<file path="src/rtl/clock_time_keeper.sv">
// HH:MM:SS BCD time keeper with RUN/SET_H/SET_M/SET_S edit FSM for a 6-digit display.
// time_bcd has zero added latency; disp_mask/point_n lag by one clock; key pulses are never stalled.
module clock_time_keeper #(
    parameter int CLK_FREQ   = 50_000_000,
    parameter int BLINK_HALF = 25_000_000
) (
    input  logic        clk,
    input  logic        rst_n,
    input  logic        key_mode,
    input  logic        key_inc,
    output logic [23:0] time_bcd,
    output logic [5:0]  disp_mask,
    output logic [5:0]  point_n,
    output logic        sec_tick
);
    localparam int PW = (CLK_FREQ > 1) ? $clog2(CLK_FREQ) : 1;
    localparam int BW = (BLINK_HALF > 1) ? $clog2(BLINK_HALF) : 1;
    localparam logic [PW-1:0] PRE_MAX  = PW'(CLK_FREQ - 1);
    localparam logic [PW-1:0] PRE_HALF = PW'(CLK_FREQ / 2);
    localparam logic [BW-1:0] BLK_MAX  = BW'(BLINK_HALF - 1);
    localparam logic [5:0]    PTS_ON   = 6'b101011;

    typedef enum logic [1:0] {RUN, SET_H, SET_M, SET_S} state_t;

    state_t        state;
    logic [PW-1:0] presc;
    logic [BW-1:0] blink_cnt;
    logic          blink_ph;
    logic [3:0]    h1, h0, m1, m0, s1, s0;

    logic [3:0] s0_inc, s1_inc, m0_inc, m1_inc, h0_inc, h1_inc;
    logic       s_carry, m_carry, h_wrap;
    logic [5:0] mask_next, pts_next;

    assign time_bcd = {h1, h0, m1, m0, s1, s0};

    // Each field increments with its own wrap; carries are only applied in RUN.
    assign s0_inc  = (s0 == 4'd9) ? 4'd0 : s0 + 4'd1;
    assign s1_inc  = (s0 != 4'd9) ? s1 : ((s1 == 4'd5) ? 4'd0 : s1 + 4'd1);
    assign s_carry = (s0 == 4'd9) && (s1 == 4'd5);
    assign m0_inc  = (m0 == 4'd9) ? 4'd0 : m0 + 4'd1;
    assign m1_inc  = (m0 != 4'd9) ? m1 : ((m1 == 4'd5) ? 4'd0 : m1 + 4'd1);
    assign m_carry = (m0 == 4'd9) && (m1 == 4'd5);
    assign h_wrap  = (h1 == 4'd2) && (h0 == 4'd3);
    assign h0_inc  = (h_wrap || h0 == 4'd9) ? 4'd0 : h0 + 4'd1;
    assign h1_inc  = h_wrap ? 4'd0 : ((h0 == 4'd9) ? h1 + 4'd1 : h1);

    always_comb begin
        mask_next = 6'b111111;
        if (blink_ph) begin
            case (state)
                SET_H:   mask_next = 6'b001111;
                SET_M:   mask_next = 6'b110011;
                SET_S:   mask_next = 6'b111100;
                default: mask_next = 6'b111111;
            endcase
        end
    end

    assign pts_next = (state == RUN && presc >= PRE_HALF) ? 6'b111111 : PTS_ON;

    always_ff @(posedge clk or negedge rst_n) begin
        if (!rst_n) begin
            state     <= RUN;
            presc     <= '0;
            blink_cnt <= '0;
            blink_ph  <= 1'b0;
            {h1, h0, m1, m0, s1, s0} <= 24'h000000;
            disp_mask <= 6'b111111;
            point_n   <= PTS_ON;
            sec_tick  <= 1'b0;
        end else begin
            sec_tick <= 1'b0;
            case (state)
                RUN: begin
                    if (presc == PRE_MAX) begin
                        presc    <= '0;
                        sec_tick <= 1'b1;
                        s0       <= s0_inc;
                        s1       <= s1_inc;
                        if (s_carry) begin
                            m0 <= m0_inc;
                            m1 <= m1_inc;
                            if (m_carry) begin
                                h0 <= h0_inc;
                                h1 <= h1_inc;
                            end
                        end
                    end else begin
                        presc <= presc + 1'b1;
                    end
                    // Entering set mode restarts the second from zero.
                    if (key_mode) begin
                        state <= SET_H;
                        presc <= '0;
                    end
                end
                SET_H: begin
                    presc <= '0;
                    if (key_mode) state <= SET_M;
                    else if (key_inc) begin
                        h0 <= h0_inc;
                        h1 <= h1_inc;
                    end
                end
                SET_M: begin
                    presc <= '0;
                    if (key_mode) state <= SET_S;
                    else if (key_inc) begin
                        m0 <= m0_inc;
                        m1 <= m1_inc;
                    end
                end
                SET_S: begin
                    presc <= '0;
                    if (key_mode) state <= RUN;
                    else if (key_inc) begin
                        s0 <= s0_inc;
                        s1 <= s1_inc;
                    end
                end
                default: state <= RUN;
            endcase

            // Any key activity restarts the blink so the edited field shows at once.
            if (state == RUN || key_mode || key_inc) begin
                blink_cnt <= '0;
                blink_ph  <= 1'b0;
            end else if (blink_cnt == BLK_MAX) begin
                blink_cnt <= '0;
                blink_ph  <= ~blink_ph;
            end else begin
                blink_cnt <= blink_cnt + 1'b1;
            end

            disp_mask <= mask_next;
            point_n   <= pts_next;
        end
    end
endmodule

</file>
<file path="config.mk">
export PLATFORM = asap7
export DESIGN_NAME = clock_time_keeper
export DESIGN_NICKNAME = d
export VERILOG_FILES = /design/src/rtl/clock_time_keeper.sv
export SDC_FILE = /design/constraint.sdc
export NUM_CORES = 1
export LEC_CHECK = 0
export ABC_AREA = 1
export ABC_CLOCK_PERIOD_IN_PS = 500
export CORE_MARGIN = 1
export CORE_UTILIZATION = 45
export CORNER = TC
export DETAILED_ROUTE_END_ITERATION = 16
export DONT_BUFFER_PORTS = 1
export PLACE_DENSITY = 0.67
export REMOVE_ABC_BUFFERS = 1
export SYNTH_ARGS = -nofsm -noshare
export SYNTH_HDL_FRONTEND = slang
export SYNTH_SLANG_ARGS = --single-unit
export TNS_END_PERCENT = 50
</file>
<file path="constraint.sdc">
# times in ps, capacitances in fF
create_clock -name clk -period 500 [get_ports clk]
set_input_delay 100 -clock clk [delete_from_list [all_inputs] [get_ports clk]]
set_output_delay 100 -clock clk [all_outputs]
set_load 1 [all_outputs]
</file>
; Word-level counts from Yosys, hierarchy flattened
; Index checks and enable logic that the tools add are counted.
[classes]
add_sub_neg = 8
n_reduce_logical = 17
n_eq_ne = 27
order_cmp = 1
n_bitwise = 1
muxes = 56
[op_table]
columns = cell, count
row1 = 4-bit two-way mux, 33
row2 = 26-bit two-way mux, 2
row3 = 26-bit one-hot mux with 2 select lines, 1
row4 = 25-bit two-way mux, 2
row5 = 4-bit one-hot mux with 2 select lines, 6
row6 = "26-bit by 1-bit adder with 26-bit output, second input constant", 1
row7 = "26-bit == test, second input constant", 1
row8 = "26-bit by 25-bit >= comparator with 1-bit output, second input constant", 1
row9 = "25-bit by 1-bit adder with 25-bit output, second input constant", 1
row10 = "25-bit == test, second input constant", 1
row11 = "4-bit by 1-bit adder with 4-bit output, second input constant", 6
row12 = "2-bit inequality test, second input constant", 12
row13 = 6-bit one-hot mux with 3 select lines, 1
row14 = "4-bit == test, second input constant", 3
row15 = "4-bit by 2-bit == test with 1-bit output, second input constant", 2
row16 = "4-bit by 3-bit == test with 1-bit output, second input constant", 2
row17 = 2-bit two-way mux, 4
row18 = "4-bit inequality test, second input constant", 2
row19 = 2-bit one-hot mux with 4 select lines, 1
row20 = 4-bit AND reduction, 2
row21 = 2-bit nonzero test, 4
row22 = 6-bit two-way mux, 1
row23 = 6-bit AND reduction, 1
row24 = 5-bit two-way mux, 1
row25 = 10 further kinds, 19
[totals]
output_inout_bits = 37
reg_bits = 91
input_bits = 4

; Longest topological paths before layout
; Gate-level depths: netlist of the first run.
[logic_depth]
word_depth = 8
mapped_depth = 10
ltp_nobuf = 9

; Least setup slack after synthesis of the first run
; No wires, ideal clock.
[synth_timing]
path_type = register to register
start = register presc[8]
end = register h0[3]
period_less_slack_ps = 285.1
setup_slack_ps = 214.9
path_stages_with_launch = 9
setup_ps = 19.0
arrival_ps = 266.1
cell_sequence = DFFASRHQNx1 -> NAND2x1 -> NOR2x1 -> NAND2x1 -> NOR2x1 -> AOI21x1 -> NOR2x2 -> AND2x4 -> NOR2x2
[synth_via]
elab_chain_cells = 3
[synth_lines]
columns = element, line
row1 = from (decl), 26  ; logic [PW-1:0] presc;
row2 = from (signal assigned), 90  ; presc <= presc + 1'b1;
row3 = 26-bit == test, 76  ; if (presc == PRE_MAX) begin
row4 = 2-bit by 1-bit inequality test with 1-bit output (no line), --
row5 = 6-bit AND reduction (no line), --
row6 = to (signal assigned), 85  ; h0 <= h0_inc;
row7 = to (signal assigned), 102  ; h0 <= h0_inc;
row8 = to (decl), 29  ; logic [3:0] h1, h0, m1, m0, s1, s0;
; Every way passes these cells.
; A chain may end at the register's enable or synchronous reset.

; Worst setup path after layout of the first run
[layout_timing]
start = register state[0]
end = register blink_ph
[layout_via]
elab_chain_cells = 4
word_cells_on_any_way = 5
[layout_lines]
columns = element, line
row1 = from (decl), 25  ; state_t state;
row2 = from (signal assigned), 64  ; state <= RUN;
row3 = from (signal assigned), 94  ; state <= SET_H;
row4 = from (signal assigned), 100  ; if (key_mode) state <= SET_M;
row5 = 2-bit zero test (*), 126  ; if (state == RUN || key_mode || key_inc) begin
row6 = 1-bit logical OR (*) (2 in a row), 126
row7 = 1-bit two-way mux or 2-bit nonzero test (tied branches), --
row8 = to (signal assigned), 131  ; blink_ph <= ~blink_ph;
row9 = to (decl), 28  ; logic blink_ph;
; Mark *: on every way between the ends. The rest lies on a longest branch, timed or not.

==> results of run 1 <==
-- state kept, by name, summed over array words and instances, names as in the netlist --
signal / cells
presc: 26
blink_cnt: 25
h0: 4
h1: 4
m0: 4
m1: 4
s0: 4
s1: 4
disp_mask: 3
state: 2
blink_ph: 1
point_n: 1
sec_tick: 1
-- placed cells by master (no fill, tap or decap), types with 2 or more instances in the layout --
master	n
XOR2x2	19
AND4x1	7
NOR2x2	17
NAND2x1	104
AOI21x1	19
AND3x4	3
TIEHIx1	87
AND2x4	3
BUFx10	2
INVx1	76
INVx2	10
NOR2x1	66
OR4x1	4
NOR3x2	2
NAND2x2	7
AND2x2	24
INVx5	2
NAND3x1	21
INVx3	3
AO21x1	15
AND3x1	40
NOR3x1	5
OA21x2	9
XOR2x1	2
XNOR2x2	6
DFFASRHQNx1	83
AND3x2	4
OR3x1	6
OAI21x1	19
BUFx4	9
-- report_power, final --
| part | switching [W] | internal, W |
|---|---|---|
| registers | 0.0000356 | 0.000164 |
| clock network | 0.0000723 | 0.0000617 |
| logic | 0.000129 | 0.0000746 |
| total | 0.000237 | 0.000301 |
-- routing by layer --
metal	track usage	vias to the layer above
M1	-	1921
M2	0.1646	2790
M3	0.1476	195
M6	0	0
M5	0.02108	0
M4	0.01312	33
M7	0	-
-- worst paths after layout --
check / startpoint / end
worst max-delay path: state[0] / blink_ph
worst min-delay path: rst_n / h0[3]
worst max register to register: state[0] / blink_ph
worst min register to register: m0[2] / m0[2]
max in group asynchronous: rst_n / disp_mask[4]
min in group clk: key_mode / state[0]
-- cell type report --
class                      count  share of cell area
multi-input combinational    405              0.4930
clock buffer                  13             0.01791
clock inverter                 3            0.005969
tap                           98             0.03250
inverter                      91             0.04958
tie                           87             0.04328
sequential                    83              0.3578
-- per-stage QoR --
stage	power [W]	util	setup WS (ps)	cells	instance area, sq um
floorplan	0.0003872	-	182.4	666	82.97
CTS	0.0005411	0.4983	143.1	780	87.93
finish	0.0005372	0.4983	145.9	780	87.93
global route	0.0005583	0.4983	129.6	780	87.93
global placement	0.0004056	0.4864	148.2	764	85.83
detailed placement	0.0004090	0.4864	143.4	764	85.83
-- worst max-delay path, stage by stage, from the launching register on --
cell and delay (ps):
DFFASRHQNx1 85, AND2x4 38, INVx3 14, AND3x1 54
NAND2x1 102, NAND2x1 22, NAND2x1 16
-- logic make-up after synthesis --
family | after synthesis | share of synthesized area
flops | 83 | 0.3908
xor+xnor | 27 | 0.05415
other cells | 1 | 0.0005433
simple gates | 316 | 0.4015
buf+inv | 104 | 0.07026
compound gates | 62 | 0.08276
==> results.txt, run 1 <==
Outcome: finished clean
RSZ-0062 raised after global routing: no
Top cells by area, synth: DFFASRHQNx1, NAND2x1, NOR2x1
Core Box Area: 176.5 sq um
Ys flop type: DFFASRHQNx1
# H-tree levels: 3
Gr usage total: 0.07124
CP endpoint kind: register
VDD IR max: 1863 uV
Minimum clock period: 354.1 ps
# rows: 49
Yosys warning total: 1
Post-DP HPWL: 996.9 um
Worst slew pin tran: 160.7 ps
Final layout net count: 681
Final Slew Violations: 0
CTS tree: done
Antenna Cells: 0
Via/cell ratio: 6.332
Post-CTS Setup Bufs: 0
Top Ports: 41
CTS max path bufs: 2
Startpoint Class: register
# setup viols final: 0
Post-synthesis cell count: 593
Die X-Extent: 15.38 um
Num Clock Sinks: 83
Vias in the first global route: 4,751
M4 WL: 84 um
Port buffer count: 0
Gr ovfl total: 0
Yosys reg bits: 83
HP Class: input pin to asynchronous set/reset pin
CTS root buffer: BUFx4
Leakage: 58.17 nW
Max Fclk: 2824 MHz
Cts hold-fix bufs: 0
Final period util: 0.7082
FF-to-FF setup slack: 146 ps
Sequential Area: 31.46 sq um
Gp weighted congestion: 0.5552
Reg clk slew, reported paths: 28 ps
Clk_skew: 4.403 ps
TritonRoute pass-1 iters: 2
Pin count of the biggest net entering global routing: 84
Worst Path Required: 548 ps
Routed WL per cell: 1.677 um
R2r worst-path depth: 6
Post-Syn Area: 80.51 sq um
Final ANT Viol Nets: 0
Slew headroom: 0.4978
Post-synthesis sequential area ratio: 0.3908
First-pass GRT wire length: 2193 um
Post-CTS Resized: 0
Setup total negative slack: 0 ps
Synthesized area per cell: 0.1358 sq um
Arr. time, crit path: 402 ps
WL M3: 666 um
Worst hold slack: 6.324 ps
Routed length on M2: 522 um
WL final: 1308 um
Ys async rst share: 1.000
P&R area growth vs syn: 9.217%
Endpoints failing hold: 0
Type of the worst setup path: register to register
Synth top area share: 0.3908
Clk Latency, worst-skew pair: 66 ps
Crit Path Max Fanout: 16
Count leader, synth: NAND2x1
DRC violations left: 0
Num CTS Buffers: 9
Die Footprint: 236.4 sq um
Pwr Density: 6110 nW/um^2
Cell variety after synth: 36
MaxCap Viol Count: 0
Uppermost layer routed: M5
Chip height: 15.38 um
Layout fillers: 909
Cell accounting for the most synthesized area: DFFASRHQNx1
DR iter-0 viols: 44
Layout cell share with drive strength beyond 1: 0.1862
Initial core utilization: 0.4563
Post-synth top cells: NAND2x1, DFFASRHQNx1, INVx1
Routed via count: 4,939
Multi-input logic area: 43.35 sq um
No activity file was read; power rests on OpenSTA's default activity.
==> run 2, diff against run 1 <==
--- a/config.mk
+++ b/config.mk
@@ -6,13 +6,13 @@
 export NUM_CORES = 1
 export LEC_CHECK = 0
 export ABC_AREA = 1
-export ABC_CLOCK_PERIOD_IN_PS = 500
+export ABC_CLOCK_PERIOD_IN_PS = 302
 export CORE_MARGIN = 1
 export CORE_UTILIZATION = 45
 export CORNER = TC
 export DETAILED_ROUTE_END_ITERATION = 16
 export DONT_BUFFER_PORTS = 1
-export PLACE_DENSITY = 0.67
+export PLACE_DENSITY = 0.69
 export REMOVE_ABC_BUFFERS = 1
 export SYNTH_ARGS = -nofsm -noshare
 export SYNTH_HDL_FRONTEND = slang
==> constraint.sdc (replaced) <==
# times in ps, capacitances in fF
create_clock -name clk -period 302 [get_ports clk]
set_input_delay 60.4 -clock clk [delete_from_list [all_inputs] [get_ports clk]]
set_output_delay 60.4 -clock clk [all_outputs]
set_load 1 [all_outputs]
==> run 2 against run 1 <==
  * Cell area grew 3.2%
  * Cell count rose by 4.1%
  * Worst setup slack worse by 140 ps
  * Fmax is 21% higher
  * Register-to-register slack got worse by 140 ps
  * Utilization grew 1.6 points
  * Highest routed layer unchanged
  * Clock skew grew 0.78 ps
  * Count of clock-buffer cells in the layout is 1 lower
  * Via count up 3.4%
==> results.txt, run 2 (synthesis gave the netlist of run 1 again) <==
Largest register FFs: 26
Die Footprint: 236.4 sq um
Startpoint Class: register
Type of the worst setup path: register to register
DR iter-0 viols: 115
RSZ-0062 raised after global routing: no
Leakage: 64.07 nW
Arr. time, crit path: 344 ps
Pwr Density: 10,230 nW/um^2
# H-tree levels: 3
Port buffer count: 0
Worst reg2reg path startpoint: presc[12]
HP Class: input pin to asynchronous set/reset pin
Routed via count: 5,107
Final layout net count: 713
Vias in the first global route: 4,840
Antenna Cells: 0
Via/cell ratio: 6.289
VDD IR max: 2744 uV
Routed WL per cell: 1.701 um
CTS root buffer: BUFx4
Gp weighted congestion: 0.5547
MaxCap Viol Count: 0
Clk Latency, worst-skew pair: 66 ps
Outcome: finished clean
P&R area growth vs syn: 12.66%
Placed Cells: 791
Top cell by count, worst path: NAND2x1
Worst Path Required: 354 ps
Biggest register: presc
Setup total negative slack: 0 ps
# rows: 49
Pin count of the biggest net entering global routing: 84
Crit Path Max Fanout: 4
TritonRoute pass-1 iters: 4
Die X-Extent: 15.38 um
Layout fillers: 907
Final ANT Viol Nets: 0
Most common cell after layout, fill and taps aside: NAND2x1
Slew headroom: 0.5719
Final period util: 0.9652
FF-to-FF setup slack: 11 ps
# setup viols final: 0
Num Clock Sinks: 83
CP endpoint kind: register
Top Ports: 41
Gr usage total: 0.07523
Crit Reg-Reg Endpoint: presc[17]
Minimum clock period: 291.5 ps
CP max stage delay: 73 ps
Chip height: 15.38 um
Worst slew pin tran: 137.0 ps
Largest regs: presc: 26 flops, blink_cnt: 25 flops
Reg clk slew, reported paths: 28 ps
DRC violations left: 0
Clk_skew: 5.186 ps
R2r worst-path depth: 8
Final Slew Violations: 0
Crit-path slowest cell: DFFASRHQNx1
Gr ovfl total: 0
Core Box Area: 176.5 sq um
CTS tree: done
Post-DP HPWL: 1059 um
WL final: 1381 um
Initial core utilization: 0.4563
Cell Chain, Critical Path: BUFx3, NOR2x1, NAND2x1, NOR2x1, NAND2x1, INVx1, NAND2x1, AND3x2
Endpoints failing hold: 0
CTS max path bufs: 2
Layout cell share with drive strength beyond 1: 0.2241
Most frequent cells in the layout: NAND2x1, TIEHIx1, DFFASRHQNx1
Num CTS Buffers: 9
Design area: 90.70 sq um
Post-DP Area: 88.25 sq um
Max Fclk: 3431 MHz
Layout Cells excl Fill: 812
First-pass GRT wire length: 2291 um
run 2: per-stage QoR:
step           utilization  hold WS [ps]  worst slack, ps  total power, W
2_1_floorplan            -         33.73           -15.59       0.0006410
3_3_place_gp        0.5001         40.77            15.10       0.0006994
3_5_place_dp        0.5001         40.69            8.387       0.0007061
4_1_cts             0.5118        0.2625            6.928       0.0009314
5_1_grt             0.5140         1.575            1.355       0.0009663
6_report            0.5140         1.975            10.50       0.0009280
run 2: repair_timing:
| action | 4_1_cts | 5_1_grt |
|---|---|---|
| endpoints found under the setup margin | 0 | 7 |
| endpoints found under the hold margin | 83 | 1 |
| setup buffers | 0 | 3 |
| hold buffers | 1 | 1 |
run 2: layout make-up:
type | count | area (sq um) | share of cell area
Clock inverter | 4 | 0.3499 | 0.003858
Inverter | 91 | 4.359 | 0.04806
Sequential cell | 83 | 31.46 | 0.3469
Tap cell | 98 | 2.858 | 0.03151
Clock buffer | 12 | 1.531 | 0.01688
Timing Repair Buffer | 32 | 2.931 | 0.03231
Multi-Input combinational cell | 405 | 43.40 | 0.4785
Tie cell | 87 | 3.805 | 0.04195
run 2: worst max-delay path by stage:
stage	start	end	slack [ps]	cells past startpoint
floorplan	state[0]	blink_ph	-16	6
global placement	presc[13]	m0[2]	15	9
detailed placement	presc[13]	m0[2]	8	9
CTS	presc[13]	m0[2]	7	9
global route	blink_cnt[0]	blink_cnt[19]	1	8
finish	presc[12]	presc[17]	11	8
run 2: critical path: cells and delay by family (launching register included):
kind                   cells  cell delay [ps]
and+or+nand+nor            6              153
buffers and inverters      2               50
DFF                        1               73
run 2: where the power goes:
group	internal [W]	total (W)	switching (W)
combinational	0.000146	0.000387	0.000242
sequential	0.000272	0.000320	0.0000484
clock	0.000102	0.000221	0.000119
total	0.000519	0.000928	0.000409
run 2: per-layer routing:
metal  wire [um]  global-route usage  share of wire  vias up
M4           121             0.02317          0.088       33
M1             -                   -              -     1985
M7             0                   0              0        -
M3           701              0.1545           0.51      210
M2           532              0.1714           0.39     2879
M6             0                   0              0        0
M5            26             0.01718          0.019        0
==> run 3, diff against run 2 <==
--- a/config.mk
+++ b/config.mk
@@ -12,6 +12,7 @@
 export CORNER = TC
 export DETAILED_ROUTE_END_ITERATION = 16
 export DONT_BUFFER_PORTS = 1
+export GPL_TIMING_DRIVEN = 0
 export PLACE_DENSITY = 0.69
 export REMOVE_ABC_BUFFERS = 1
 export SYNTH_ARGS = -nofsm -noshare
==> run 3 against run 2 <==
  * The run now ends with negative hold slack unresolved
  * Via count grew 0.57%
  * Die area is the same
  * Sequential cell count is the same
  * Wire length shrank 1.2%
  * Register-to-register slack lost 2 ps
  * Sequential power grew 3%
  * Highest routed layer unchanged
  * Power grew 1.1%
==> results.txt, run 3 (synthesis gave the netlist of run 1 again) <==
Crit Path Max Fanout: 4
WL final: 1365 um
# rows: 49
Post-DP Area: 85.83 sq um
Routed WL per cell: 1.661 um
CP Launch Point: presc[7]
Final WS setup: 8.676 ps
Max Fclk: 3409 MHz
Gr usage total: 0.07374
First-pass GRT wire length: 2276 um
CTS max path bufs: 2
TritonRoute pass-1 iters: 4
Worst hold slack: -1.339 ps
Slew headroom: 0.5256
Clk Latency, worst-skew pair: 64 ps
DR iter-0 viols: 102
VDD IR max: 2356 uV
Most common cell after layout, fill and taps aside: NAND2x1
Num Clock Sinks: 83
Reg clk slew, reported paths: 26 ps
Antenna Cells: 0
Endpoints failing hold: 2
Biggest register: presc
Pin count of the biggest net entering global routing: 84
Outcome: finished with violations
Crit Reg-Reg Endpoint: m1[2]
HP Class: input pin to asynchronous set/reset pin
Top Ports: 41
Violated checks: negative hold slack
Leakage: 66.16 nW
Largest regs: presc: 26 flops, blink_cnt: 25 flops
Worst setup path end: m1[2]
Clk_skew: 4.503 ps
Chip height: 15.38 um
Die Footprint: 236.4 sq um
Post-DP HPWL: 998.1 um
Worst slew pin tran: 151.8 ps
Layout cell share with drive strength beyond 1: 0.2390
Pwr Density: 10,210 nW/um^2
Final period util: 0.9713
Initial core utilization: 0.4563
Most frequent cells in the layout: NAND2x1, TIEHIx1, DFFASRHQNx1
Minimum clock period: 293.3 ps
R2r worst-path depth: 10
Design area: 91.85 sq um
DRC violations left: 0
Final ANT Viol Nets: 0
Gp weighted congestion: 0.5981
Multi-input logic area: 43.68 sq um
Type of the worst setup path: register to register
Largest register FFs: 26
Worst reg2reg path startpoint: presc[7]
# H-tree levels: 3
Port buffer count: 0
# setup viols final: 0
Placement Setup Slack: -69.22 ps
Final Slew Violations: 0
Arr. time, crit path: 339 ps
Final layout net count: 724
Startpoint Class: register
MaxCap Viol Count: 0
Die X-Extent: 15.38 um
P&R area growth vs syn: 14.09%
CTS tree: done
Core Box Area: 176.5 sq um
CP endpoint kind: register
CTS root buffer: BUFx4
Num CTS Buffers: 9
Vias in the first global route: 4,826
Sequential Area: 31.46 sq um
Routed via count: 5,136
Via/cell ratio: 6.248
Gr ovfl total: 0
FF-to-FF setup slack: 9 ps
Layout fillers: 907
Worst Path Required: 348 ps
[run 3: cell types whose count changed in the layout (fill, tap and decap cells not counted), sizes merged]
cell,before,now
INV,95,94
BUF,44,54
NOR2,83,84
[run 3: final cells by class]
cell class / instances / area share
clock buffer: 12 / 0.01524
clock inverter: 3 / 0.002698
inverter: 91 / 0.04746
multi-input combinational: 406 / 0.4756
sequential: 83 / 0.3425
tap: 98 / 0.03111
tie: 87 / 0.04143
timing repair buffer: 42 / 0.04397
[run 3: worst min-delay path by stage]
stage / start / depth (start not counted) / slack (ps) / endpoint
CTS: key_mode / 1 / 1 / state[0]
global route: rst_n / 1 / 5 / h0[1]
detailed placement: rst_n / 0 / 41 / h0[2]
floorplan: rst_n / 0 / 34 / disp_mask[1]
finish: rst_n / 1 / -1 / h0[2]
global placement: rst_n / 0 / 41 / h0[2]
[run 3: critical path, cell delays in order (launching register included)]
cell,delay (ps)
DFFASRHQNx1,85
INVx3,19
NOR2x1,13
NAND2x1,13
NOR2x1,16
NAND2x2,16
OAI21x1,15
BUFx3,31
NAND3x1,32
NAND2x1,16
NAND2x1,15
[run 3: report_power, final]
group,internal (W),switching [W]
registers,0.000272,0.0000565
logic,0.000166,0.000242
clock network,0.0000893,0.000112
total,0.000527,0.000411
[run 3: timing repair]
| item | 4_1_cts | 5_1_grt |
|---|---|---|
| hold endpoints to repair | 83 | 1 |
| gates cloned | 1 | 0 |
| hold buffers | 1 | 1 |
| endpoints found under the setup margin | 46 | 32 |
| pin swaps | 3 | 3 |
| setup buffers | 7 | 33 |
[run 3: routing by layer]
| layer | global-route usage | vias to the layer above | wire, um |
|---|---|---|---|
| M1 | - | 2006 | - |
| M2 | 0.1746 | 2876 | 537 |
| M3 | 0.1506 | 224 | 694 |
| M4 | 0.01482 | 30 | 107 |
| M5 | 0.01895 | 0 | 26 |
| M6 | 0 | 0 | 0 |
| M7 | 0 | - | 0 |
[run 3: stage by stage]
step           setup TNS (ps)  total power [W]  utilization  std cells
2_1_floorplan          -129.9        0.0006410            -        666
3_3_place_gp            -1437        0.0006747       0.4864        764
3_5_place_dp            -1541        0.0006816       0.4864        764
4_1_cts                -13.94        0.0009163       0.5034        788
5_1_grt              -0.01021        0.0009783       0.5205        822
6_report                    0        0.0009379       0.5205        822
